<file path="src/rtl/graphics_bus_arbiter.sv">
// Two-requester round-robin arbiter that serialises register writes into the graphics engine.
// Optional frame lock (macro GFX_ARB_FRAME_LOCK_EN) holds granted writes until vertical blanking.
module graphics_bus_arbiter #(
  parameter int DATA_W = 16,
  parameter int ADDR_W = 4
) (
  input  logic              clk,
  input  logic              rst,
  input  logic              req0,
  input  logic [ADDR_W-1:0] addr0,
  input  logic [DATA_W-1:0] data0,
  output logic              ack0,
  input  logic              req1,
  input  logic [ADDR_W-1:0] addr1,
  input  logic [DATA_W-1:0] data1,
  output logic              ack1,
  input  logic              vblank,
  output logic              chipselect,
  output logic [ADDR_W-1:0] data_address,
  output logic [DATA_W-1:0] databus,
  output logic              busy,
  output logic [15:0]       wr_count,
  output logic [1:0]        state_dbg
);

  localparam logic [1:0] IDLE    = 2'd0;
  localparam logic [1:0] WAIT_VB = 2'd1;
  localparam logic [1:0] WRITE   = 2'd2;
  localparam logic [1:0] GAP     = 2'd3;

  logic [1:0]        state;
  logic              last_grant;
  logic              lat_id;
  logic [ADDR_W-1:0] lat_addr;
  logic [DATA_W-1:0] lat_data;
  logic              win_id;
  logic              gate_open;

`ifdef GFX_ARB_FRAME_LOCK_EN
  assign gate_open = vblank;
`else
  logic vblank_unused;
  assign vblank_unused = vblank;
  assign gate_open     = 1'b1;
`endif

  // Handshake: reqN is a valid held with stable addr/data; ackN is the one-cycle ready/commit pulse.
  // A req still high after its ack is a fresh request.
  assign win_id = req1 & (~req0 | ~last_grant);

  always_ff @(posedge clk) begin
    if (rst) begin
      state      <= IDLE;
      last_grant <= 1'b1;
      lat_id     <= 1'b0;
      lat_addr   <= '0;
      lat_data   <= '0;
      wr_count   <= 16'h0000;
    end else begin
      case (state)
        IDLE: begin
          if (req0 || req1) begin
            lat_id   <= win_id;
            lat_addr <= win_id ? addr1 : addr0;
            lat_data <= win_id ? data1 : data0;
            state    <= gate_open ? WRITE : WAIT_VB;
          end
        end
        WAIT_VB: begin
          if (gate_open) state <= WRITE;
        end
        WRITE: begin
          last_grant <= lat_id;
          if (wr_count != 16'hFFFF) wr_count <= wr_count + 16'h0001;
          state <= GAP;
        end
        GAP:     state <= IDLE;
        default: state <= IDLE;
      endcase
    end
  end

  // Bus is forced to zero outside the strobe cycle so the engine never sees stale values.
  always_comb begin
    chipselect   = (state == WRITE);
    data_address = chipselect ? lat_addr : '0;
    databus      = chipselect ? lat_data : '0;
    ack0         = chipselect & ~lat_id;
    ack1         = chipselect & lat_id;
    busy         = (state != IDLE);
    state_dbg    = state;
  end

endmodule

</file>
<file path="config.mk">
export PLATFORM = ihp-sg13g2
export DESIGN_NAME = graphics_bus_arbiter
export DESIGN_NICKNAME = d
export VERILOG_FILES = /design/src/rtl/graphics_bus_arbiter.sv
export SDC_FILE = /design/constraint.sdc
export NUM_CORES = 1
export LEC_CHECK = 0
export ABC_AREA = 0
export BUFFER_PORTS_ARGS = -buffer_cell sg13g2_buf_2
export CORE_MARGIN = 20
export CORE_UTILIZATION = 35
export CTS_CLUSTER_DIAMETER = 60
export DETAILED_ROUTE_END_ITERATION = 16
export PLACE_DENSITY = 0.61
export SLEW_MARGIN = 20
export SYNTH_ARGS = -nofsm -noshare
export SYNTH_HDL_FRONTEND = slang
export SYNTH_SLANG_ARGS = --single-unit
</file>
<file path="constraint.sdc">
create_clock -name clk -period 2.35 [get_ports clk]
set_clock_uncertainty 0.1 [all_clocks]
set_input_delay 0 -clock clk [delete_from_list [all_inputs] [get_ports clk]]
set_output_delay 0 -clock clk [all_outputs]
set_load 0.01 [all_outputs]
</file>
==> results.py, run 1 <==
metrics = {
    "synth": {
        "synth_cells": 299,
        "seq_area_frac_synth_pct": 46.0,
        "yosysUniqueCellTypes": 23,
        "syn_area_per_cell_um2": 14.3,
        "yosysWarnings": 1,
        "ys_ff_latch": 40,
        "synth_area_um2": 4260,
    },
    "timing": {
        "drv_fanout": 0,
        "layout_min_cycle_time_ns": 1.97,
        "whs_ns": 0.00361,
        "rsz0062_at_grt": "false",
        "fin_tns_setup_ns": 0,
        "period_share_pct": 83.9,
        "setup_viol": 0,
        "tightest_slew_ns": 0.340,
        "max_freq_mhz": 507,
        "finalHoldViolCount": 0,
        "slew_headroom_pct": 86.4,
        "slew_viol_final": 0,
    },
    "clock_network": {
        "clockRootBuffer": "buf_4",
        "cts_buffers": 9,
        "cts_buffer_depth": 2,
        "clkTransAtPathRegs_ns": 0.04,
        "h-tree-depth": 3,
        "cts_setup_buffers": 0,
        "clkSinkCount": 40,
        "insertion_delay_ns": 0.23,
        "cts_tree": "built",
    },
    "grt": {
        "grt_usage_pct": 6.63,
        "grt_max_degree": 9,
        "grt_pass1_vias": 2589,
        "grt_pass1_wl_mm": 16.5,
        "grt.overflow.total": 0,
        "antenna_found_initial": 0,
    },
    "finish": {
        "fin_nets": 523,
        "post-route-util_pct": 52.6,
        "syn2layout_area_growth_pct": 43.6,
        "design_area_um2": 6120,
        "n_antenna_cell": 0,
        "drive_gt1_share_pct": 20.2,
    },
    "flow_run": {
        "max_cap_violations": 0,
    },
    "worst_setup_path": {
        "cp_max_fo": 8,
        "worstSetupStartpointType": "flip-flop",
        "cp_num_buf_inv": 3,
        "arrival_ns": 1.99,
        "cp_top_family": "buffers and inverters",
        "cp.required_ns": 2.37,
        "slowest_delay_ns": 0.38,
        "cp_slowest_cell": "dlygate4sd3_1",
        "end_kind": "flip-flop",
        "critPathKind": "reg2reg",
        "cp_cell_sequence": "nor2_1 > nand2b_1 > buf_1 > nor3_1 > dlygate4sd3_1 > nor3_1 > dlygate4sd3_1",
    },
    "drt": {
        "drtIter0Drc": 84,
        "viasPerCell": 5.08,
        "vias": 2416,
        "drt-total-wl_mm": 10.4,
        "firstDrtPassIters": 4,
        "drc_errors": 0,
        "ant_nets": 0,
        "wl_per_cell_um": 21.9,
    },
    "power_and_ir_drop": {
        "power.leakage_nw": 376,
        "powerDensity_nw_per_um2": 249,
        "ir_drop_v": 0.00184,
        "total_power_mw": 1.52,
    },
    "floorplan": {
        "tapCellCount": 0,
        "start_util_pct": 36.6,
        "io_pins": 87,
        "die_height_um": 150,
        "die_w_um": 150,
        "coreArea_um2": 11600,
        "die_area_um2": 22600,
        "fp-row-count": 28,
    },
    "outcome": {
        "status": "finished clean",
    },
    "placed_design": {
        "dpl.hpwl_mm": 8.02,
        "placedInstanceArea_um2": 5350,
        "place_congestion": 0.560,
        "io_buffers": 85,
    },
    "min_path": {
        "hold_path_class": "in2reg",
    },
}
-- report_power, final --
| part | total (mW) | switching, mW | internal, mW |
|---|---|---|---|
| Sequential | 0.985 | 0.0153 | 0.970 |
| Clock | 0.293 | 0.152 | 0.140 |
| Combinational | 0.244 | 0.115 | 0.129 |
-- synth_stat cells (all sizes together) --
library cell / instances / share of area, %
nand4: 5 / 1.3
nor3: 46 / 9.8
nor2b: 3 / 0.64
or2: 1 / 0.21
nand3: 6 / 1.3
nor4: 4 / 1.5
buf: 22 / 3.7
a221oi: 2 / 0.68
or3: 1 / 0.30
nor2: 36 / 6.1
and3: 21 / 6.3
o21ai: 3 / 0.64
nand3b: 1 / 0.30
nand2: 8 / 1.4
tiehi: 1 / 0.17
inv: 28 / 3.6
dfrbpq: 40 / 46
and2: 25 / 5.3
nand2b: 5 / 1.1
mux2: 4 / 1.7
a21o: 2 / 0.60
a21oi: 35 / 7.4
-- worst reg2reg max path, stage delays in order (launching register included) --
cell           delay, ns
dfrbpq_1            0.22
nor2_1              0.16
nand2b_1            0.26
buf_1               0.22
nor3_1              0.12
dlygate4sd3_1       0.38
nor3_1              0.03
dlygate4sd3_1       0.38
-- path summary, 6_finish.rpt --
check / from / endpoint / slack [ns] / cells after the start
worst max register to register: state_dbg[1]$_SDFFE_PP0P_ / lat_data[8]$_SDFFE_PP0P_ / 0.38 / 7
worst max-delay path: state_dbg[1]$_SDFFE_PP0P_ / lat_data[8]$_SDFFE_PP0P_ / 0.38 / 7
worst min register to register: wr_count[15]$_SDFFE_PP0P_ / wr_count[15]$_SDFFE_PP0P_ / 0.21 / 2
worst min-delay path: data1[7] / lat_data[7]$_SDFFE_PP0P_ / 0.004 / 4
-- sequential cells by signal (all words and copies together), names as in the netlist --
| name | flops |
|---|---|
| lat_data | 16 |
| wr_count | 16 |
| lat_addr | 4 |
| state_dbg | 2 |
| last_grant | 1 |
| lat_id | 1 |
-- timing repair --
action	4_1_cts	5_1_grt
gates resized for setup	0	0
hold buffers	38	1
hold endpoints to repair	29	1
-- logic make-up after synthesis --
logic type | synth area share, %
compound gates | 9.37
buf+inv | 7.32
flops | 46.0
mux | 1.70
other cells | 0.170
simple gates | 35.5
-- routing by layer --
layer   share of wire (%)  track usage, %  wire length [µm]  vias to the layer above
Metal4                3.9           0.517               410                        0
Metal5                  0               0                 0                        -
Metal3                 42            9.90              4380                       48
Metal2                 54            17.0              5640                     1016
Metal1                  -               -                 -                     1352
-- stage by stage --
stage,cells,setup slack (ns)
6_report,476,0.377
5_1_grt,476,0.260
4_1_cts,475,0.352
3_5_place_dp,428,0.973
3_3_place_gp,428,0.990
2_1_floorplan,338,1.11
-- cell type report --
class                   count  area, µm²
fillers                   695       5510
multi-input cells         208       1980
flip-flops and latches     40       1960
repair buffers            151       1600
tie cells                  40        290
inverters                  28        152
clock buffers               9        131
-- placed cells by master, fill, tap and decap left out, drive strengths merged --
cell type and n:
a21o 2, a21oi 35, a221oi 2, and2 25, and3 21, buf 121, dfrbpq 40, dlygate4sd3 39
inv 28, mux2 4, nand2 8, nand2b 5, nand3 6, nand3b 1, nand4 5, nor2 36
nor2b 3, nor3 46, nor4 4, o21ai 3, or2 1, or3 1, tiehi 40
(Power assumes the default switching activity.)
==> run 2, diff against run 1 <==
PLACE_DENSITY = 0.64   (was 0.61)
clock period = 1.8 ns   (was 2.35 ns; I/O delays follow)
==> run 2 against run 1 <==
Effect of this change:
- sequential power grew 31%
- clock-buffer cell count unchanged
- critical endpoint is now lat_data[5]$_SDFFE_PP0P_
- cell count stayed put
- highest routed layer unchanged
- design area hardly changed
==> results.py, run 2 (synthesized netlist as in run 1, its figures left out) <==
metrics = {
    "outcome": {
        "status": "finished clean",
    },
    "power_and_ir_drop": {
        "total_power_mw": 1.98,
        "powerDensity_nw_per_um2": 323,
        "power.leakage_nw": 374,
        "ir_drop_v": 0.00228,
    },
    "finish": {
        "final_cell_mix": "buf_2, nor3_1, dfrbpq_1, tiehi, dlygate4sd3_1",
        "final_common_cell": "buf_2",
        "finalNonFillerCells": 476,
        "biggestRegsByFlops": "lat_data: 16 flops, wr_count: 16 flops, lat_addr: 4 flops",
        "syn2layout_area_growth_pct": 43.6,
        "n_antenna_cell": 0,
        "design_area_um2": 6120,
        "drive_gt1_share_pct": 20.4,
        "fin_nets": 523,
    },
    "timing": {
        "slew_headroom_pct": 85.0,
        "tightest_slew_ns": 0.376,
        "setup_viol": 0,
        "period_share_pct": 95.1,
        "slew_viol_final": 0,
        "drv_fanout": 0,
        "layout_min_cycle_time_ns": 1.71,
        "rsz0062_at_grt": "false",
        "fin_tns_setup_ns": 0,
        "max_freq_mhz": 584,
        "finalHoldViolCount": 0,
    },
    "worst_setup_path": {
        "critPathKind": "in2reg",
        "crit_top_cell": "buf_1",
        "r2r_slack_ns": 0.18,
        "cp_top_family": "buffers and inverters",
        "end_kind": "flip-flop",
        "slowest_delay_ns": 0.38,
        "reg2reg_from": "state_dbg[1]$_SDFFE_PP0P_",
        "worstReg2RegEnd": "lat_data[9]$_SDFFE_PP0P_",
        "path_depth": 10,
        "cp_slowest_cell": "dlygate4sd3_1",
        "worstSetupStartpointType": "input pin",
        "worstSetupEndpoint": "lat_data[5]$_SDFFE_PP0P_",
        "arrival_ns": 1.70,
        "crit_start": "req1",
        "rr_worst_depth": 7,
        "cp_max_fo": 8,
        "cp_cell_sequence": "dlygate4sd3_1 > buf_2 > buf_1 > buf_2 > buf_1 > buf_1 > and3_1 > nor3_1 > dlygate4sd3_1 > nor3_1",
        "cp.required_ns": 1.79,
        "cp_num_buf_inv": 7,
    },
    "grt": {
        "antenna_found_initial": 0,
        "grt_usage_pct": 6.29,
        "grt_max_degree": 9,
        "grt.overflow.total": 0,
        "grt_pass1_wl_mm": 15.7,
        "grt_pass1_vias": 2478,
    },
    "floorplan": {
        "tapCellCount": 0,
        "io_pins": 87,
        "die_height_um": 150,
        "die_area_um2": 22600,
        "fp-row-count": 28,
        "start_util_pct": 36.6,
        "coreArea_um2": 11600,
        "die_w_um": 150,
    },
    "clock_network": {
        "cts_setup_buffers": 0,
        "cts_buffer_depth": 2,
        "clockRootBuffer": "buf_4",
        "h-tree-depth": 3,
        "insertion_delay_ns": 0.22,
        "clkTransAtPathRegs_ns": 0.04,
        "clkSinkCount": 40,
        "cts_tree": "built",
        "cts_buffers": 9,
    },
    "drt": {
        "viasPerCell": 5.08,
        "drtIter0Drc": 112,
        "firstDrtPassIters": 4,
        "vias": 2418,
        "wl_per_cell_um": 21.2,
        "drc_errors": 0,
        "drt-total-wl_mm": 10.1,
        "ant_nets": 0,
    },
    "placed_design": {
        "placedInstanceArea_um2": 5350,
        "dpl.hpwl_mm": 7.98,
        "dp_cells": 428,
        "io_buffers": 85,
        "place_congestion": 0.539,
    },
    "flow_run": {
        "max_cap_violations": 0,
    },
    "min_path": {
        "hold_path_class": "in2reg",
    },
}
-- run 2: cell type report --
type,instances,area (µm²)
Clock buffer,9,131
Fill cell,709,5510
Inverter,28,152
Multi-Input combinational cell,208,1980
Sequential cell,40,1960
Tie cell,40,290
Timing Repair Buffer,151,1610
-- run 2: power by group --
part	total, mW	switching (mW)	internal, mW
Combinational	0.317	0.147	0.169
Clock	0.373	0.190	0.183
Sequential	1.29	0.0198	1.27
Total	1.98	0.357	1.62
-- run 2: metal layers --
| layer | vias up | wire length [µm] | GRT usage, % |
|---|---|---|---|
| Metal1 | 1351 | - | - |
| Metal2 | 1041 | 5840 | 16.9 |
| Metal3 | 26 | 4190 | 9.16 |
| Metal4 | 0 | 81 | 0 |
| Metal5 | - | 0 | 0 |
-- run 2: metrics by stage --
stage	worst slack (ns)	hold slack, ns	utilization, %
5_1_grt	0.0117	0.00429	52.6
2_1_floorplan	0.557	0.0580	-
6_report	0.0884	0.00276	52.6
4_1_cts	0.0479	0.00369	52.6
3_3_place_gp	0.453	0.0583	46.0
3_5_place_dp	0.380	0.0500	46.0
-- run 2: worst reg2reg max path, stage delays in order (launching register included) --
cell	delay, ns
dfrbpq_1	0.21
nor2_1	0.16
nand2b_1	0.18
buf_1	0.17
buf_1	0.14
nor3_1	0.11
dlygate4sd3_1	0.39
nor3_1	0.04
-- run 2: worst min-delay path by stage --
stage                     cells after the start  slack, ns       from                         to
final                                         4      0.003  data1[13]  lat_data[13]$_SDFFE_PP0P_
after global routing                          4      0.004   addr1[2]   lat_addr[2]$_SDFFE_PP0P_
after CTS                                     4      0.004  data1[13]  lat_data[13]$_SDFFE_PP0P_
after detailed placement                      2       0.05        rst   wr_count[4]$_SDFFE_PP0P_
after global placement                        2       0.06        rst   wr_count[4]$_SDFFE_PP0P_
after floorplan                               2       0.06       req0  state_dbg[1]$_SDFFE_PP0P_
-- run 2: what timing repair did --
action	in CTS	in global routing
hold endpoints to repair	23	0
setup endpoints to repair	0	2
hold buffers	39	0
resized for setup	0	1
==> run 3, diff against run 2 <==
PLACE_DENSITY = 0.61   (was 0.64)
clock period = 1.9 ns   (was 1.8 ns; I/O delays follow)
==> run 3 against run 2 <==
Effect of this change:
- routed wire length grew 1.4%
- clock-buffer cell count is the same
- clock power shrank 5%
- combinational power shrank 4%
- cell count grew 0.42%
- design area grew 0.36%
- total power shrank 5.0%
- first-iteration DRC count shrank 23%
- via count grew 1.2%
==> results.py, run 3 (synthesized netlist as in run 1, its figures left out) <==
metrics = {
    "worst_setup_path": {
        "cp.required_ns": 1.91,
        "arrival_ns": 1.75,
        "worstReg2RegEnd": "lat_data[10]$_SDFFE_PP0P_",
        "critPathKind": "reg2reg",
        "cp_max_fo": 8,
        "rr_worst_depth": 7,
        "r2r_slack_ns": 0.16,
        "end_kind": "flip-flop",
        "reg2reg_from": "state_dbg[1]$_SDFFE_PP0P_",
        "worstSetupStartpointType": "flip-flop",
    },
    "floorplan": {
        "coreArea_um2": 11600,
        "io_pins": 87,
        "tapCellCount": 0,
        "die_w_um": 150,
        "die_height_um": 150,
        "start_util_pct": 36.6,
        "die_area_um2": 22600,
        "fp-row-count": 28,
    },
    "placed_design": {
        "io_buffers": 85,
        "dpl.hpwl_mm": 8.03,
        "placedInstanceArea_um2": 5360,
        "place_congestion": 0.562,
        "dpl_worst_slack_ns": 0.514,
    },
    "timing": {
        "rsz0062_at_grt": "false",
        "setup_viol": 0,
        "period_share_pct": 91.5,
        "fin_tns_setup_ns": 0,
        "slew_viol_final": 0,
        "fin_ws_ns": 0.161,
        "max_freq_mhz": 575,
        "finalHoldViolCount": 0,
        "tightest_slew_ns": 0.354,
        "slew_headroom_pct": 85.9,
        "layout_min_cycle_time_ns": 1.74,
        "drv_fanout": 0,
        "whs_ns": 0.0189,
    },
    "finish": {
        "final_cell_mix": "buf_2, nor3_1, dlygate4sd3_1, dfrbpq_1, tiehi",
        "syn2layout_area_growth_pct": 44.1,
        "drive_gt1_share_pct": 20.1,
        "post-route-util_pct": 52.8,
        "fillers": 718,
        "biggestRegsByFlops": "lat_data: 16 flops, wr_count: 16 flops, lat_addr: 4 flops",
        "design_area_um2": 6140,
        "n_antenna_cell": 0,
        "fin_nets": 525,
        "final_common_cell": "buf_2",
    },
    "grt": {
        "grt_usage_pct": 6.34,
        "grt.overflow.total": 0,
        "grt_pass1_vias": 2464,
        "antenna_found_initial": 0,
        "grt_pass1_wl_mm": 15.7,
        "grt_max_degree": 9,
    },
    "power_and_ir_drop": {
        "powerDensity_nw_per_um2": 306,
        "power.leakage_nw": 370,
        "ir_drop_v": 0.00249,
    },
    "drt": {
        "ant_nets": 0,
        "wl_metal2_mm": 5.67,
        "drt-total-wl_mm": 10.3,
        "drc_errors": 0,
        "wl_per_cell_um": 21.4,
        "firstDrtPassIters": 4,
        "highest_layer": "Metal4",
        "drtIter0Drc": 86,
        "wl_metal3_mm": 4.38,
        "wl_metal4_um": 204,
        "viasPerCell": 5.12,
        "vias": 2447,
    },
    "clock_network": {
        "ctsResizeCount": 0,
        "cts_tree": "built",
        "clkTransAtPathRegs_ns": 0.04,
        "cts_buffer_depth": 2,
        "h-tree-depth": 3,
        "cts_buffers": 9,
        "clkSinkCount": 40,
        "clockRootBuffer": "buf_4",
        "insertion_delay_ns": 0.22,
    },
    "outcome": {
        "status": "finished clean",
    },
    "min_path": {
        "whs_path_depth": 4,
        "hold_path_class": "in2reg",
        "whs_endpoint": "lat_data[12]$_SDFFE_PP0P_",
        "min_from": "data1[12]",
    },
    "flow_run": {
        "max_cap_violations": 0,
    },
}
[run 3: metal layers]
metal	vias up	track usage [%]
Metal5	-	0
Metal4	0	0
Metal3	47	9.67
Metal2	1046	16.5
Metal1	1354	-
[run 3: how the worst max path moves through the flow]
stage,from,to,slack [ns],cells after the start
5_1_grt,state_dbg[1]$_SDFFE_PP0P_,lat_data[10]$_SDFFE_PP0P_,0.006,7
4_1_cts,state_dbg[1]$_SDFFE_PP0P_,lat_data[2]$_SDFFE_PP0P_,0.17,7
2_1_floorplan,wr_count[2]$_SDFFE_PP0P_,wr_count[13]$_SDFFE_PP0P_,0.66,4
6_report,state_dbg[1]$_SDFFE_PP0P_,lat_data[10]$_SDFFE_PP0P_,0.16,7
3_3_place_gp,wr_count[2]$_SDFFE_PP0P_,wr_count[13]$_SDFFE_PP0P_,0.55,4
3_5_place_dp,state_dbg[1]$_SDFFE_PP0P_,lat_data[6]$_SDFFE_PP0P_,0.51,6
[run 3: report_power, final]
group          switching, mW  internal [mW]  total [mW]
sequential            0.0188           1.20        1.22
clock                  0.182          0.173       0.356
combinational          0.141          0.162       0.304
total                  0.342           1.54        1.88
[run 3: worst max-delay path: stages, from the launching register on]
cell and delay (ns):
dfrbpq_1 0.21, nor2_1 0.17, inv_1 0.09, nor2_1 0.30, buf_1 0.22, nor2_1 0.06, nor3_1 0.09, dlygate4sd3_1 0.38
[run 3: metrics by stage]
stage                     power, mW  std cells
after detailed placement       1.47        429
after floorplan                1.37        338
after global routing           1.96        478
final                          1.88        478
after CTS                      1.89        478
after global placement         1.46        429
[run 3: area by class of cell]
| class | instances | area (µm²) | area share [%] |
|---|---|---|---|
| inverter | 28 | 152 | 2.48 |
| multi-input combinational | 208 | 1980 | 32.3 |
| clock buffer | 9 | 131 | 2.13 |
| sequential | 40 | 1960 | 31.9 |
| tie | 40 | 290 | 4.73 |
| timing repair buffer | 153 | 1630 | 26.5 |
[run 3: what timing repair did]
item,CTS,global route
hold buffers,40,0
endpoints found under the hold margin,24,0
setup endpoints to repair,0,0
setup buffers,0,0
